<file path="src/rtl/forth_useq_decoder.sv">
// forth_useq_decoder: FETCH/EXEC micro-sequencer for the 3-bit Forth core with memory wait-states, timeout and halt.
// Optional retire counter enabled by defining DECODER_RETIRE_CNT_EN.
module forth_useq_decoder #(
  parameter int XW       = 3,
  parameter int NJ       = 4,
  parameter int JFW      = (1 + $clog2(NJ)) > 3 ? 1 + $clog2(NJ) : 3,
  parameter int WAIT_MAX = 15,
  parameter int CNT_W    = 16
) (
  input  logic             clk,
  input  logic             rst_n,
  input  logic [2:0]       Data_Out,
  input  logic [XW-1:0]    RegT,
  input  logic             regF,
  input  logic             mem_ready,
  input  logic             halt_req,
  output logic [1:0]       A_Sel,
  output logic             B_Sel,
  output logic             C_Sel,
  output logic             D_Sel,
  output logic             R_F,
  output logic             H_F,
  output logic             T_F,
  output logic [1:0]       ALU_F,
  output logic [1:0]       I_F,
  output logic [1:0]       S_F,
  output logic [1:0]       F_F,
  output logic [JFW-1:0]   J_F,
  output logic             phase,
  output logic             halted,
  output logic             err,
  output logic [CNT_W-1:0] retire_cnt
);
  localparam int LB = $clog2(NJ);
  localparam int WW = $clog2(WAIT_MAX + 1);
  typedef enum logic [1:0] {FETCH, EXEC, WAIT, HALT} state_t;
  typedef struct packed {
    logic [1:0]     a;
    logic           b, c, d, r;
    logic [1:0]     f, i;
    logic [JFW-1:0] j;
    logic [1:0]     s;
    logic           h, t;
    logic [1:0]     alu;
  } cw_t;
  localparam cw_t IDLE = '{a: 2'd0, b: 1'b0, c: 1'b0, d: 1'b0, r: 1'b0, f: 2'd0, i: 2'd0,
                           j: '0, s: 2'd0, h: 1'b0, t: 1'b0, alu: 2'b10};
  function automatic cw_t decode(input logic [2:0] op, input logic [XW-1:0] x, input logic fl);
    cw_t w;
    w = IDLE;
    case (op)
      3'd0: begin w.i = 2'b01; w.t = 1'b1; w.alu = 2'b00; end
      3'd1: begin w.a = 2'b01; w.r = 1'b1; w.i = 2'b01; w.j = JFW'(1); end
      3'd2: begin w.a = 2'b01; w.i = 2'b01; w.j = JFW'(1); w.t = 1'b1; end
      3'd3: begin
        w.i = 2'b01;
        w.t = 1'b1;
        if (x[XW-1]) begin
          // Bank swap: J index is the bank number with the top bit set (NJ is a power of 2)
          w.a = 2'b10; w.b = 1'b1; w.c = 1'b1; w.f = 2'b01; w.s = 2'b01;
          w.j = JFW'(NJ) | JFW'(x[LB-1:0]);
        end else if (x[0]) begin
          w.a = 2'b01; w.s = 2'b11;
        end else begin
          w.a = 2'b10; w.j = JFW'(2);
        end
      end
      3'd4: begin w.a = 2'b10; w.r = 1'b1; w.i = 2'b01; w.s = 2'b10; end
      3'd5: begin w.a = 2'b10; w.f = 2'b01; w.i = 2'b01; w.s = 2'b01; w.t = 1'b1; w.alu = 2'b11; end
      3'd6: begin w.f = 2'b11; w.j = JFW'(2); w.i = fl ? 2'b10 : 2'b01; end
      default: begin w.i = 2'b01; w.t = 1'b1; w.alu = 2'b01; end
    endcase
    return w;
  endfunction
  state_t        state;
  cw_t           cw, dw, hw;
  logic [2:0]    q_op, s_op;
  logic [XW-1:0] q_x, s_x;
  logic          q_f, s_f, is_mem;
  logic [WW-1:0] wait_cnt;
  always_comb begin
    s_op   = state == WAIT ? q_op : Data_Out;
    s_x    = state == WAIT ? q_x : RegT;
    s_f    = state == WAIT ? q_f : regF;
    dw     = decode(s_op, s_x, s_f);
    is_mem = s_op == 3'd1 || s_op == 3'd2 || s_op == 3'd4 || s_op == 3'd5 || (s_op == 3'd3 && s_x[XW-1]);
    hw     = dw;
    hw.i   = 2'd0;
    hw.j   = '0;
    hw.s   = 2'd0;
    hw.f   = 2'd0;
    hw.t   = 1'b0;
    hw.h   = 1'b0;
  end
`ifdef DECODER_RETIRE_CNT_EN
  logic [CNT_W-1:0] cnt;
  always_ff @(posedge clk)
    if (!rst_n) cnt <= '0;
    else if ((state == EXEC && (!is_mem || mem_ready)) || (state == WAIT && mem_ready)) cnt <= cnt + CNT_W'(1);
  assign retire_cnt = cnt;
`else
  assign retire_cnt = '0;
`endif
  always_ff @(posedge clk) begin
    if (!rst_n) begin
      state    <= FETCH;
      cw       <= IDLE;
      phase    <= 1'b0;
      halted   <= 1'b0;
      err      <= 1'b0;
      wait_cnt <= '0;
      q_op     <= '0;
      q_x      <= '0;
      q_f      <= 1'b0;
    end else begin
      case (state)
        FETCH: begin
          cw     <= IDLE;
          phase  <= 1'b0;
          halted <= 1'b0;
          state  <= halt_req ? HALT : EXEC;
        end
        EXEC: begin
          phase  <= 1'b1;
          halted <= 1'b0;
          if (!is_mem || mem_ready) begin
            cw    <= dw;
            state <= FETCH;
          end else begin
            cw       <= hw;
            q_op     <= Data_Out;
            q_x      <= RegT;
            q_f      <= regF;
            wait_cnt <= WW'(1);
            state    <= WAIT;
          end
        end
        WAIT: begin
          halted <= 1'b0;
          if (mem_ready) begin
            cw    <= dw;
            phase <= 1'b1;
            state <= FETCH;
          end else if (wait_cnt == WW'(WAIT_MAX)) begin
            cw    <= IDLE;
            phase <= 1'b0;
            err   <= 1'b1;
            state <= HALT;
          end else begin
            cw       <= hw;
            phase    <= 1'b1;
            wait_cnt <= wait_cnt + WW'(1);
          end
        end
        default: begin
          cw     <= IDLE;
          phase  <= 1'b0;
          halted <= 1'b1;
          state  <= !halt_req && !err ? FETCH : HALT;
        end
      endcase
    end
  end
  assign A_Sel = cw.a;
  assign B_Sel = cw.b;
  assign C_Sel = cw.c;
  assign D_Sel = cw.d;
  assign R_F   = cw.r;
  assign F_F   = cw.f;
  assign I_F   = cw.i;
  assign J_F   = cw.j;
  assign S_F   = cw.s;
  assign H_F   = cw.h;
  assign T_F   = cw.t;
  assign ALU_F = cw.alu;
endmodule
</file>
<file path="config.mk">
export PLATFORM = asap7
export DESIGN_NAME = forth_useq_decoder
export DESIGN_NICKNAME = d
export VERILOG_FILES = /design/src/rtl/forth_useq_decoder.sv
export SDC_FILE = /design/constraint.sdc
export NUM_CORES = 1
export LEC_CHECK = 0
export ABC_AREA = 1
export ABC_CLOCK_PERIOD_IN_PS = 995
export BUFFER_PORTS_ARGS = -buffer_cell BUFx2_ASAP7_75t_R
export CORE_ASPECT_RATIO = 1.25
export CORE_UTILIZATION = 35
export CORNER = TC
export DETAILED_ROUTE_END_ITERATION = 10
export GPL_TIMING_DRIVEN = 1
export PLACE_DENSITY = 0.57
export SLEW_MARGIN = 20
export SYNTH_ARGS = -nofsm -noshare
export SYNTH_HDL_FRONTEND = slang
export SYNTH_SLANG_ARGS = --single-unit
</file>
<file path="constraint.sdc">
# times in ps, capacitances in fF
create_clock -name clk -period 995 [get_ports clk]
set_clock_uncertainty 20 [all_clocks]
set_input_delay 99.5 -clock clk [delete_from_list [all_inputs] [get_ports clk]]
set_output_delay 99.5 -clock clk [all_outputs]
set_load 2 [all_outputs]
</file>
# Yosys cells after proc, flatten, opt, wreduce, memory -nomap -nowiden
# Index checks and enable logic that the tools add are counted.
[classes] add_sub_neg=1 multipliers=0 div_mod_pow=0 magnitude_cmp=0 n_eq_ne=13 n_shift=0 muxes=38 bitwise_logic=2 reduce_logical=22
[op_table] operator="19-bit 2-to-1 mux" count=2
[op_table] operator="19-bit one-hot mux with 2 select lines" count=1
[op_table] operator="2-bit one-hot mux with 3 select lines" count=5
[op_table] operator="2-bit 2-to-1 mux" count=13
[op_table] operator="13-bit 2-to-1 mux" count=1
[op_table] operator="4-bit 2-to-1 mux" count=3
[op_table] operator="3-bit equality test, second input constant" count=3
[op_table] operator="3-bit one-hot mux with 3 select lines" count=1
[op_table] operator="4-bit one-hot mux with 2 select lines" count=1
[op_table] operator="1-bit 2-to-1 mux" count=7
[op_table] operator="3-bit by 2-bit equality test with 1-bit output, second input constant" count=2
[op_table] operator="3-bit 2-to-1 mux" count=2
[op_table] operator="2-bit != test, second input constant" count=3
[op_table] operator="2-bit OR reduction" count=3
[op_table] operator="3-bit OR reduction" count=2
[op_table] operator="1-bit logical OR" count=5
[op_table] operator="5-bit 2-to-1 mux" count=1
[op_table] operator="5-bit OR reduction" count=1
[op_table] operator="4-bit by 1-bit adder with 4-bit output, second input constant" count=1
[op_table] operator="4-bit equality test, second input constant" count=1
[op_table] operator="4-bit AND reduction" count=1
[op_table] operator="3-bit by 1-bit equality test with 1-bit output, second input constant" count=1
[op_table] operator="1-bit zero test" count=3
[op_table] operator="3-bit zero test" count=1
[op_table] operator="10 further kinds" count=12
[totals] regBits=35 latch_bits=0 ramBits=0 romBits=0 in_bits=11 output_inout_bits=38 word_cells=96 mem_count=0

# Longest topological paths before layout
# Gate-level depths: netlist of run 1.
[depth] ltp_word=11 depth_mapped=12 mapped_depth_nobuf=10

# Worst setup path after synthesis of run 1
# No wires, ideal clock.
[synth_timing] kind="register -> register" startpoint="register state[0]" endpoint="register q_f" setup_ps=20.3 t_arrival_ps=313.2 required_ps=954.7 slack_ps=641.6 stages_incl_launch_ff=13 n_path_buf=2 period_less_slack_ps=353.4 cell_sequence="DFFHQNx1 -> INVx4 -> BUFx12f -> OAI21x1 -> OAI21x1 -> NAND2x2 -> NOR2x2 -> NAND2x2 -> AOI21x1 -> NAND2x2 -> BUFx12f -> OAI21x1 -> NOR2x2"
[synth_via] elab_chain_len=11 word_cells_on_any_way=18 cone_classes="7 x eq/ne; 2 x mux; 1 x bitwise; 8 x reduce/logical"
[synth_lines] element="from (decl)" line_no="75" rtl="state_t state;"
[synth_lines] element="from (signal assigned)" line_no="121" rtl="state <= halt_req ? HALT : EXEC;"
[synth_lines] element="from (signal assigned)" line_no="159" rtl="state <= !halt_req && !err ? FETCH : HALT;"
[synth_lines] element="2-bit equality test" line_no="82, 83"
[synth_lines] element="3-bit 2-to-1 mux" line_no="82" rtl="s_op = state == WAIT ? q_op : Data_Out;"
[synth_lines] element="3-bit by 1-bit equality test with 1-bit output / 3-bit by 2-bit equality test with 1-bit output (equally long branches)" line_no="86" rtl="is_mem = s_op == 3'd1 || s_op == 3'd2 || s_op == 3'd4 || s_op == 3'd5 || (s_op == 3'd3 && s_x[XW-1]);"
[synth_lines] element="1-bit logical OR (4 in series)" line_no="86"
[synth_lines] element="1-bit zero test" line_no="126" rtl="if (!is_mem || mem_ready) begin"
[synth_lines] element="1-bit logical OR" line_no="126"
[synth_lines] element="1-bit inverter (no line)"
[synth_lines] element="2-bit AND reduction (no line) (*)"
[synth_lines] element="to (signal assigned)" line_no="133" rtl="q_f <= regF;"
[synth_lines] element="to (decl)" line_no="79" rtl="logic q_f, s_f, is_mem;"
# Mark *: on every way between the ends. The rest lies on a longest branch, timed or not.
# A chain may end at the register's enable or synchronous reset.

# Final worst setup path of run 1
[layout_timing] startpoint="register state[1]" endpoint="register q_x[0]"
[layout_via] elab_chain_len=11 word_cells_on_any_way=18 cone_classes="7 x eq/ne; 2 x mux; 1 x bitwise; 8 x reduce/logical"
[layout_lines] element="2-bit equality test" line_no="82, 83"
[layout_lines] element="3-bit 2-to-1 mux" line_no="82"
[layout_lines] element="3-bit by 1-bit equality test with 1-bit output / 3-bit by 2-bit equality test with 1-bit output (equally long branches)" line_no="86"
[layout_lines] element="1-bit logical OR (4 in series)" line_no="86"
[layout_lines] element="1-bit zero test" line_no="126"
[layout_lines] element="1-bit logical OR" line_no="126"
[layout_lines] element="1-bit inverter (no line)"
[layout_lines] element="2-bit AND reduction (no line) (*)"
[layout_lines] element="to (signal assigned)" line_no="132" rtl="q_x <= RegT;"
[layout_lines] element="to (decl)" line_no="78" rtl="logic [XW-1:0] q_x, s_x;"
# Marked as above.

==> results of run 1 <==
worst max path at each step:
| stage | depth (start not counted) | slack [ps] | end |
|---|---|---|---|
| final | 10 | 565 | q_x[0] |
| after CTS | 10 | 563 | q_x[1] |
| after global placement | 10 | 572 | q_op[0] |
| after detailed placement | 10 | 564 | q_op[2] |
| after global routing | 10 | 545 | q_op[0] |
| after floorplan | 12 | 642 | q_f |
sequential cells by signal (all words and copies together), names as in the netlist, 2 cells and up:
name / flops
I_F: 2
A_Sel: 2
wait_cnt: 4
q_op: 3
q_x: 3
ALU_F: 2
S_F: 2
J_F: 3
state: 2
F_F: 2
metrics by stage:
stage / std cells / util / hold WS [ps] / area, um^2 / worst slack [ps]
after floorplan: 250 / - / 48.2 / 28.7 / 642
after global placement: 327 / 0.396 / 50.5 / 30.5 / 572
after detailed placement: 327 / 0.396 / 51.3 / 30.5 / 564
after CTS: 335 / 0.405 / 48.1 / 31.3 / 563
after global routing: 335 / 0.405 / 46.7 / 31.3 / 545
final: 335 / 0.405 / 49.7 / 31.3 / 565
Yosys cell counts:
cell	n
NAND2x2	5
AO21x1	7
TIELOx1	1
OA21x2	4
BUFx2	20
AND2x4	2
AND3x1	11
BUFx4f	1
NAND3x1	2
BUFx12f	3
NOR3x1	4
INVx4	1
NOR2x2	10
DFFHQNx1	32
AOI21x1	9
INVx1	40
BUFx5	1
NAND2x1	8
OR3x1	7
INVx5	1
OA211x2	1
NOR2x1	21
AND2x2	15
OAI21x1	27
power groups by stage:
stage               Combinational (uW)  Clock (uW)  Sequential, uW
floorplan                         33.0           0            46.2
global placement                  32.8           0            47.0
detailed placement                33.0           0            47.0
CTS                               33.0        24.5            45.3
global route                      34.6        25.4            45.5
finish                            32.7        23.9            45.3
area by class of cell:
class | instances | area, um^2 | area share
clock buffer | 7 | 0.642 | 0.0205
clock inverter | 1 | 0.0729 | 0.00233
inverter | 42 | 1.94 | 0.0620
multi-input combinational | 133 | 14.2 | 0.454
sequential | 32 | 9.33 | 0.299
tap | 72 | 2.10 | 0.0672
tie | 18 | 0.787 | 0.0252
timing repair buffer | 30 | 2.19 | 0.0700
kinds of logic after synthesis:
kind of cell           after synthesis
DFF                                 32
buffers and inverters               67
other                                1
and+or+nand+nor                     85
AOI/OAI and AO/OA                   48
worst min-delay path, cell delays in order:
cell and delay (ps):
BUFx2 17, OAI21x1 14, NOR2x2 9
per-layer routing:
metal  part of all wire  up-vias  GRT usage
M7                    0        -          0
M6                    0        0          0
M5                0.050        0     0.0243
M4                0.090       24     0.0170
M3                 0.49       65     0.0924
M2                 0.37      851     0.0895
M1                    -      743          -
==> summary by stage, run 1 <==
Cells and area
The number of nets in the layout is roughly 270. The filler cells instantiated in the layout total 422. Of the cells placed in the final design, the portion with a size suffix greater than 1 is 0.293.

Leaving out fill and tap cells, the most frequent cell in the layout is INVx1. The repair_antennas step left the layout with diodes totalling 0. Leaving out fill and tap cells, the most frequent cells in the layout are INVx1 (40), BUFx2 (36), DFFHQNx1 (32), OAI21x1 (27), NOR2x1 (21). The layout-stage area growth over the synthesis result is 11.7%.

Worst setup path
Counting stages on the worst path, the most repeated cell is NAND2x2. The critical path goes through INVx5, NAND2x2, OAI21x1, NAND2x2, NOR2x2, NAND2x2, AOI21x1, NAND2x2, AND2x2, NOR2x2. The largest individual stage delay along the critical path comes from the cell DFFHQNx1. For the worst setup path, the data arrival time is about 460 ps.

The number of buffers and inverters on the critical path is 1. STA classifies the critical path endpoint as a register. The depth of the worst register-to-register path is 10. The critical path startpoint is state[1]. The path type of the worst setup path is reg2reg.

STA puts the critical path data required time at between 1000 and 1500 ps. On the worst path, the slowest cell contributes a delay of roughly 110 ps. Of all nets on the critical path, the largest fanout is 15.

In this run the critical register-to-register path is launched from state[1]. In this design, the largest share of critical-path delay is due to simple AND/OR/NAND/NOR gates. The worst register-to-register path ends at q_x[0]. The worst setup path is launched from a register. The setup slack of the worst register-to-register path is ~560 ps.

Drt
After detailed routing, the number of remaining DRC violations is 0. After detailed routing, the average wire length per cell comes to 1.27 um. The final wirelength is 424 um. The first routing iteration left 19 violations. The overall via count from detail_route is about 1700. The detailed-routing wirelength on M2 is approximately 160 um. Summed over all nets, wire length on M3 after detailed routing comes to roughly 200 um. The first detailed-routing pass ran for 2 iterations. Using the TritonRoute via totals, the vias-per-cell ratio works out to about 5.0. Wire segments on M4 add up to approximately 38 um in the final route. The remaining number of nets flagged by the antenna check after routing is 0.

Global route
The via count of the first global-routing pass is roughly 1700. After global routing the overflow that remains totals 0. The aggregate global-route resource usage is 0.0457. The wire length of the first global-routing pass is between 700 and 800 um. The pin count of the biggest net entering global routing is 17.

STA
The worst max-slew margin expressed relative to the limit is 0.610. The total setup violations reported at the end of the flow is 0. Setup total negative slack on the finished layout was measured at 0 ps. The maximum operating frequency is approximately 2300 MHz.

Setup repair after global routing left no endpoint under its margin. The smallest clock period supported by the final layout is computed as about 430 ps. Dividing the final minimum period by the clock period gives 0.432. The number of max-slew violations in the final report is 0. At the pin with the least slew margin, the transition time is between 100 and 150 ps. The number of hold-slack violations in the final timing report is 0.

Floorplanning
For this configuration, the core starts out at a cell density of 0.363. The horizontal extent of the die is roughly 10 um. The floorplan has 36 rows. The floorplan step defined a core boundary enclosing approximately 77 um^2.

The number of ports placed on the die boundary is 49. The die covers approximately 120 um^2. Measured along the y axis, the die boundary spans about 12 um.

Synth
The number of instances in the synthesized netlist is around 230. Of the total synthesized cell area, the portion taken by full adders, half adders and majority gates is 0. The fraction of the yosys area taken by sequential cells is 0.333.

Of the total synthesized cell area, the portion taken by XOR and XNOR cells is 0. The total standard cell area after synthesis is 28.0 um^2. After synthesis, the mean cell area works out to 0.120 um^2. The count of synthesis-stage warnings from yosys is 1. The biggest area contributor in the post-synthesis netlist is DFFHQNx1.

The area fraction of the dominant cell type after synthesis is 0.333. The complex-gate fraction of the synthesized area was 0.191. Ranked by total cell area, the synthesized netlist is headed by DFFHQNx1 (33%), OAI21x1 (11%), NOR2x1 (6.6%), INVx1 (6.3%), BUFx2 (5.2%). The number of distinct library cell variants in the gate-level netlist after synthesis is 24. Of the total synthesized cell area, the portion taken by AND, OR, NAND and NOR gates is 0.317. The main combinational cell family by area after synthesis is simple AND/OR/NAND/NOR gates. Synthesis inferred 32 register bits.

Power
The leakage power total is roughly 0.025 uW. The analysis attributes to net switching a power of 36.8 uW. Summing internal, switching and leakage power gives a little over 100 uW. The fraction of power consumed by sequential logic is 0.444. Of the total power, the share spent switching nets is 0.361. VDD sags by at most about 0.53 mV.

The share of total power in combinational logic is 0.321. The internal power of the cells totals 65.1 uW. The share of total power dissipated in the clock network is 0.235.

The power density of the placed cells is approximately 3300 mW/mm^2.

Clocking
The post-cts gate resize count is 0. In this run, CTS created clock tree buffers numbering 5. The clock latency at the later pin of the worst-skew pair is just over 50 ps. Hold repair after CTS inserted 0 buffers. The clock edge transition at the registers on the reported setup and hold paths is about 32 ps. The CTS sink count is 32.

The root buffer cell is BUFx2. The deepest clock path buffer count is 2. The H-tree was split into 2 levels. Buffers added to address setup during post-CTS repair amount to 0.

The clock tree from TritonCTS is done.

Place
The detailed-placement wirelength estimate is 358 um. The quantity of I/O buffers inserted on ports is 30. Routability-driven placement finished with a final weighted congestion of 0.527.

Job
Max-cap violations in this run came to 0.

Worst hold path
The worst hold path passes through 3 cells. The class of the tightest hold or removal check is in2reg. The hold path startpoint is regF. The endpoint of the worst hold-timing path is q_f.

Run status
The flow ran to the end, and the final reports show no timing, DRC or antenna violations.
No activity file was read; power rests on OpenSTA's default activity.
==> run 2: changes to the inputs <==
ABC_CLOCK_PERIOD_IN_PS = 380   (was 995)
PLACE_DENSITY = 0.59   (was 0.57)
clock period = 380 ps   (was 995 ps; I/O delays follow)
==> run 2 against run 1 <==
Global-route usage rose by 0.18 points; sequential share of layout area fell by 0.62 points; critical endpoint is now q_op[1]; maximum frequency rose by 18%; clock-buffer cell count did not move.
==> summary by stage, run 2 (synthesized netlist as in run 1, its figures left out) <==
STA
The number of max-slew violations in the final report is 0 (unchanged). The worst max-slew margin expressed relative to the limit is 0.755 (+0.145). The total negative slack was 0 ps (unchanged). The maximum operating frequency is 2750 MHz (+18%). The final period utilization came to 0.956 (+0.524). Setup repair after global routing left no endpoint under its margin. The transition at the pin with the smallest max-transition slack was 78.5 ps (-46.4 ps).

The final hold slack came to 5.56 ps (-44.1 ps). The total setup violations reported at the end of the flow was 0 (unchanged). The minimum clock period came to 363 ps (-67.0 ps). The number of hold-slack violations in the final timing report is 0 (unchanged).

Worst setup path
The data arrival time at the worst-slack endpoint came to 391 ps (-68 ps). The biggest fanout along the worst timing path is 15 (unchanged). The endpoint type of the worst setup path is a register.

The kind of start point of the critical path is a register. The endpoint required time on the critical path was 408 ps (-616 ps). By startpoint and endpoint, the worst setup path is classified as reg2reg.

Clocking
TritonCTS built the clock tree. The CTS sink count is 32 (unchanged). The clock edge transition at the registers on the reported setup and hold paths was 30 ps (-2 ps). The number of buffers added by the clock tree synthesis step is 5 (unchanged).

The deepest clock path buffer count is 2 (unchanged). The root buffer cell is BUFx2. The total setup buffers inserted after CTS is 0 (unchanged).

The clock latency at the later pin of the worst-skew pair was 51 ps (about the same). The number of H-tree levels is 2 (unchanged).

Cells and area
The layout-stage area growth over the synthesis result is 14.2%. The final design instance area without fill is 32.0 um^2 (+2.3%). Leaving out fill and tap cells, the most frequent cells in the layout are BUFx2 (43), INVx1 (40), DFFHQNx1 (31), OAI21x1 (27), NOR2x1 (21). The share of cells above drive strength 1 is 0.320 (+0.0271). The largest register by flop count is wait_cnt. The most common cell after layout, fill and taps aside is BUFx2. The number of nets in the layout is 283 (+3.7%).

The number of flip-flops in the largest register came to 4 (unchanged). The number of inserted diodes came to 0 (unchanged).

Power
The power density of the placed cells is 8310 mW/mm^2 (+150%). The worst vdd rail ir drop came to 2.18 mV (+310%). The leakage power total was 0.0256 uW (+3.5%). The total power consumption of the routed design is 266 uW (+160%).

Drt
The M3 wire length was 208 um (+0.97%). The final wirelength is 426 um (+0.47%). The DRC violation total after the first TritonRoute iteration came to 11 (-8).

The remaining number of nets flagged by the antenna check after routing is 0 (unchanged). The number of vias per cell after detailed routing was 4.98 (-0.88%). The amount of wire on M4 after detailed routing was 34 um (-11%). The detailed-routing wirelength on M2 is 157 um (unchanged). The DRC violations left is 0 (unchanged).

The count of TritonRoute iterations in the first routing pass is 2 (unchanged). The average wire per cell in the routed design is 1.24 um (-2.2%). The overall via count from detail_route was 1713 (+1.8%).

Global route
The wire length of the first global-routing pass came to 730 um (+2.4%). The via count of the first global-routing pass came to 1731 (+3.5%). The pin count of the biggest net entering global routing was 16 (-1). The global-route congestion overflow total is 0 (unchanged). The aggregate global-route resource usage is 0.0475 (+0.00180).

Floorplanning
The overall die height is 12.0 um (unchanged). The total die area is 120 um^2 (unchanged). The starting utilization of the core area is 0.363 (unchanged). The site row count came to 36 (unchanged).

The number of ports placed on the die boundary is 49 (unchanged). The horizontal extent of the die is 10.0 um (unchanged). The core area is 77.2 um^2 (unchanged).

Worst hold path
The min-delay analysis places its worst path in the category in2reg.

Run status
The flow ran to the end, and the final reports show no timing, DRC or antenna violations.

Job
The number of max-capacitance violations reported is 0 (unchanged).

Place
The placed instance area is 30.8 um^2 (+0.86%). The final RePlAce weighted congestion is 0.518 (-1.7%). The quantity of I/O buffers inserted on ports came to 30 (unchanged). The detailed-placement wirelength estimate is 363 um (+1.2%).
-- run 2: final timing paths --
| kind | from | to | slack (ps) | cells after the start |
|---|---|---|---|---|
| worst max-delay path | state[1] | q_op[1] | 17 | 10 |
| worst min-delay path | regF | q_f | 6 | 4 |
| worst max register to register | state[1] | q_op[1] | 17 | 10 |
| worst min register to register | q_x[1] | q_x[1] | 49 | 2 |
-- run 2: cell type report --
type                    instances  area [um^2]
clock buffers                   7        0.642
fillers                       429         45.2
inverters                      42         1.94
multi-input cells             133         14.2
flip-flops and latches         32         9.35
well taps                      72         2.10
tie cells                      18        0.787
repair buffers                 40         2.96
-- run 2: where the power goes --
group | total, uW | internal, uW | switching, uW | leakage (uW)
Clock | 58.8 | 27.0 | 31.8 | 0.000716
Combinational | 89.7 | 33.0 | 56.7 | 0.0178
Sequential | 117 | 112 | 5.46 | 0.00713
Total | 266 | 172 | 94.0 | 0.0256
-- run 2: metal layers --
layer | up-vias | global-route usage | part of all wire
M6 | 0 | 0 | 0
M7 | - | 0 | 0
M1 | 762 | - | -
M5 | 0 | 0.0256 | 0.061
M2 | 846 | 0.0908 | 0.37
M4 | 29 | 0.0198 | 0.080
M3 | 76 | 0.0959 | 0.49
-- run 2: repair_timing --
action / 4_1_cts / 5_1_grt
setup endpoints to repair: 0 / 7
hold buffers: 7 / 0
gates resized for setup: 0 / 1
hold endpoints to repair: 7 / 0
-- run 2: critical path, stage by stage (launching register included) --
cell	delay (ps)
DFFHQNx1	70
BUFx3	38
OAI21x1	20
OAI21x1	26
NAND2x2	31
NOR2x2	20
NAND2x2	18
AOI21x1	21
NAND2x2	43
AND2x2	36
NOR2x2	11
-- run 2: per-stage QoR --
step                       util  setup slack [ps]  instances
after floorplan               -              26.6        250
after global placement    0.399              14.5        330
after detailed placement  0.399              9.01        330
after CTS                 0.414              6.82        344
after global routing      0.414              1.50        344
final                     0.414              16.7        344
==> run 3: changes to the inputs <==
BUFFER_PORTS_ARGS = not set   (was -buffer_cell BUFx2_ASAP7_75t_R)
DONT_BUFFER_PORTS = 1   (was not set)
PLACE_DENSITY = 0.53   (was 0.59)
==> run 3 against run 2 <==
Critical endpoint is now q_op[0]; wire length rose by 9.2%; highest routed layer unchanged; clock-buffer cell count stayed put; largest cell class unchanged; sequential power hardly changed.
==> summary by stage, run 3 (synthesized netlist as in run 1, its figures left out) <==
Clocking
The clock edge transition at the registers on the reported setup and hold paths is 32 ps (+2 ps). The clock latency at the later pin of the worst-skew pair is 52 ps (about the same). Clock tree synthesis selected as its root buffer the cell BUFx2. The deepest clock path buffer count was 2 (unchanged). The number of buffers added by the clock tree synthesis step came to 5 (unchanged). TritonCTS built the clock tree.

The number of H-tree levels came to 2 (unchanged). The CTS sink count is 32 (unchanged).

Global route
The wire length of the first global-routing pass is 758 um (+3.8%). The pin count of the biggest net entering global routing is 17 (+1). The global routing usage on M2 is 0.0977 (+0.00692). The M3 demand-to-capacity share in global routing was 0.0954 (-0.000502). The M4 demand-to-capacity share in global routing was 0.0256 (+0.00579). The aggregate global-route resource usage is 0.0492 (+0.00166). The global-route congestion overflow total was 0 (unchanged). The via count of the first global-routing pass is 1691 (-2.3%).

The global routing stage identified its most utilized layer as M2.

Floorplanning
The site row count is 36 (unchanged). The starting utilization of the core area is 0.363 (unchanged). The total die area is 120 um^2 (unchanged). The number of ports placed on the die boundary is 49 (unchanged). The overall die height is 12.0 um (unchanged).

The core area is 77.2 um^2 (unchanged). The horizontal extent of the die is 10.0 um (unchanged).

Worst setup path
The most critical setup path has its startpoint at state[1]. The biggest fanout along the worst timing path is 9 (-6). The endpoint type of the worst setup path is a register. The worst setup path is launched from a register.

The endpoint required time on the critical path is 411 ps (+4 ps). The endpoint of the worst register-to-register path is q_op[0]. The depth of the worst register-to-register path was 11 (+1). The critical path is of the reg2reg type. The data arrival time at the worst-slack endpoint is 401 ps (+11 ps).

The setup slack of the worst register-to-register path came to 10 ps (-7 ps). The startpoint identified for the worst register-to-register timing path is state[1]. The end of the critical path is q_op[0].

Cells and area
The number of inserted diodes is 0 (unchanged). The combined area of the multi-input logic cells is 14.3 um^2 (+0.62%). The number of flip-flops in the largest register is 4 (unchanged). The library cells used most frequently in the layout, excluding fill and tap cells, are INVx1 (40), DFFHQNx1 (31), OAI21x1 (27), BUFx2 (22), NOR2x1 (21). Counting flops per register, the top entry is wait_cnt. The final design instance area without fill is 31.1 um^2 (-2.6%). The library cell used most frequently in the layout, excluding fill and tap cells, is INVx1. The number of inserted filler cells in the final layout is 423 (-1.4%). The area used by sequential logic in the layout is 9.35 um^2 (unchanged). The layout-stage area growth over the synthesis result is 11.2%. The number of nets in the layout came to 269 (-4.9%). The share of cells above drive strength 1 is 0.282 (-0.0380).

Place
The placed instance area is 28.7 um^2 (-6.8%). The final RePlAce weighted congestion is 0.523 (+1.1%). The detailed-placement wirelength estimate is 366 um (+0.91%). The quantity of I/O buffers inserted on ports was 0 (-100%). The worst slack at placement is 22.3 ps (+13.3 ps).

STA
The transition at the pin with the smallest max-transition slack is 97.6 ps (+19.0 ps). The final period utilization is 0.974 (+0.0176). The number of hold-slack violations in the final timing report came to 0 (unchanged). The maximum operating frequency came to 2700 MHz (-1.8%). The final critical-path setup slack is 10.0 ps (-6.68 ps). The total negative slack came to 0 ps (unchanged). The worst max-slew margin expressed relative to the limit came to 0.695 (-0.0595). The total setup violations reported at the end of the flow came to 0 (unchanged). Setup repair after global routing could not meet its margin everywhere.

The number of max-slew violations in the final report was 0 (unchanged). The minimum clock period came to 370 ps (+6.68 ps).

Worst hold path
The depth of the worst hold-timing path is 3 (-1). The class of the tightest hold or removal check is in2reg.

Drt
The count of TritonRoute iterations in the first routing pass is 3 (+1). The final wirelength is 465 um (+9.2%). The overall via count from detail_route came to 1710 (-0.18%).

The DRC violation total after the first TritonRoute iteration is 11 (unchanged). The DRC violations left is 0 (unchanged). The average wire per cell in the routed design was 1.40 um (+13%). The remaining number of nets flagged by the antenna check after routing came to 0 (unchanged). The number of vias per cell after detailed routing is 5.17 (+3.7%).

Run status
The run finished with clean final reports.

Job
The number of max-capacitance violations reported is 0 (unchanged).

Power
The worst vdd rail ir drop is 1.73 mV (-21%). The total power consumption of the routed design is 267 uW (+0.57%). The power density of the placed cells was 8580 mW/mm^2 (+3.3%). The leakage power total is 0.0244 uW (-4.9%).
[run 3: cell type report]
type                            instances  area share
Clock buffer                            7      0.0192
Clock inverter                          1     0.00234
Inverter                               42      0.0623
Multi-Input combinational cell        134       0.459
Sequential cell                        32       0.300
Tap cell                               72      0.0674
Tie cell                               18      0.0253
Timing Repair Buffer                   25      0.0642
[run 3: worst min path at each step]
stage               startpoint     endpoint  slack [ps]
finish               mem_ready       S_F[1]           2
global placement         rst_n  wait_cnt[3]          22
CTS                   halt_req     state[0]         0.5
floorplan                 regF          q_f          27
global route           RegT[1]       q_x[1]           1
detailed placement       rst_n  wait_cnt[2]          22
[run 3: power by group]
part | internal [uW] | leakage, uW | total, uW | switching [uW]
logic | 33.4 | 0.0166 | 90.9 | 57.5
registers | 112 | 0.00713 | 117 | 5.05
clock network | 24.0 | 0.000691 | 59.5 | 35.5
total | 169 | 0.0244 | 267 | 98.1
[run 3: critical path, stage by stage (launching register included)]
cell      delay (ps)
DFFHQNx1          71
BUFx3             38
OAI21x1           19
OAI21x1           26
NAND2x2           30
NOR2x2            20
NAND2x2           16
AOI21x1           25
NAND2x1           39
AND2x2            32
NOR2x2            11
BUFx2             19
[run 3: routing by layer]
layer,part of all wire,wire [um]
M2,0.36,166
M3,0.48,223
M4,0.11,52
M5,0.047,22
M6,0,0
M7,0,0
[run 3: metrics by stage]
step,std cells,utilization,hold slack [ps]
2_1_floorplan,250,-,26.7
3_3_place_gp,301,0.372,21.6
3_5_place_dp,301,0.372,21.6
4_1_cts,325,0.396,0.462
5_1_grt,331,0.403,0.965
6_report,331,0.403,2.43
[run 3: repair_timing]
action                                 CTS  global route
endpoints found under the hold margin   24             1
hold buffers                            16             1
gates resized for setup                  0             1
setup endpoints to repair                0             4
setup buffers                            0             4
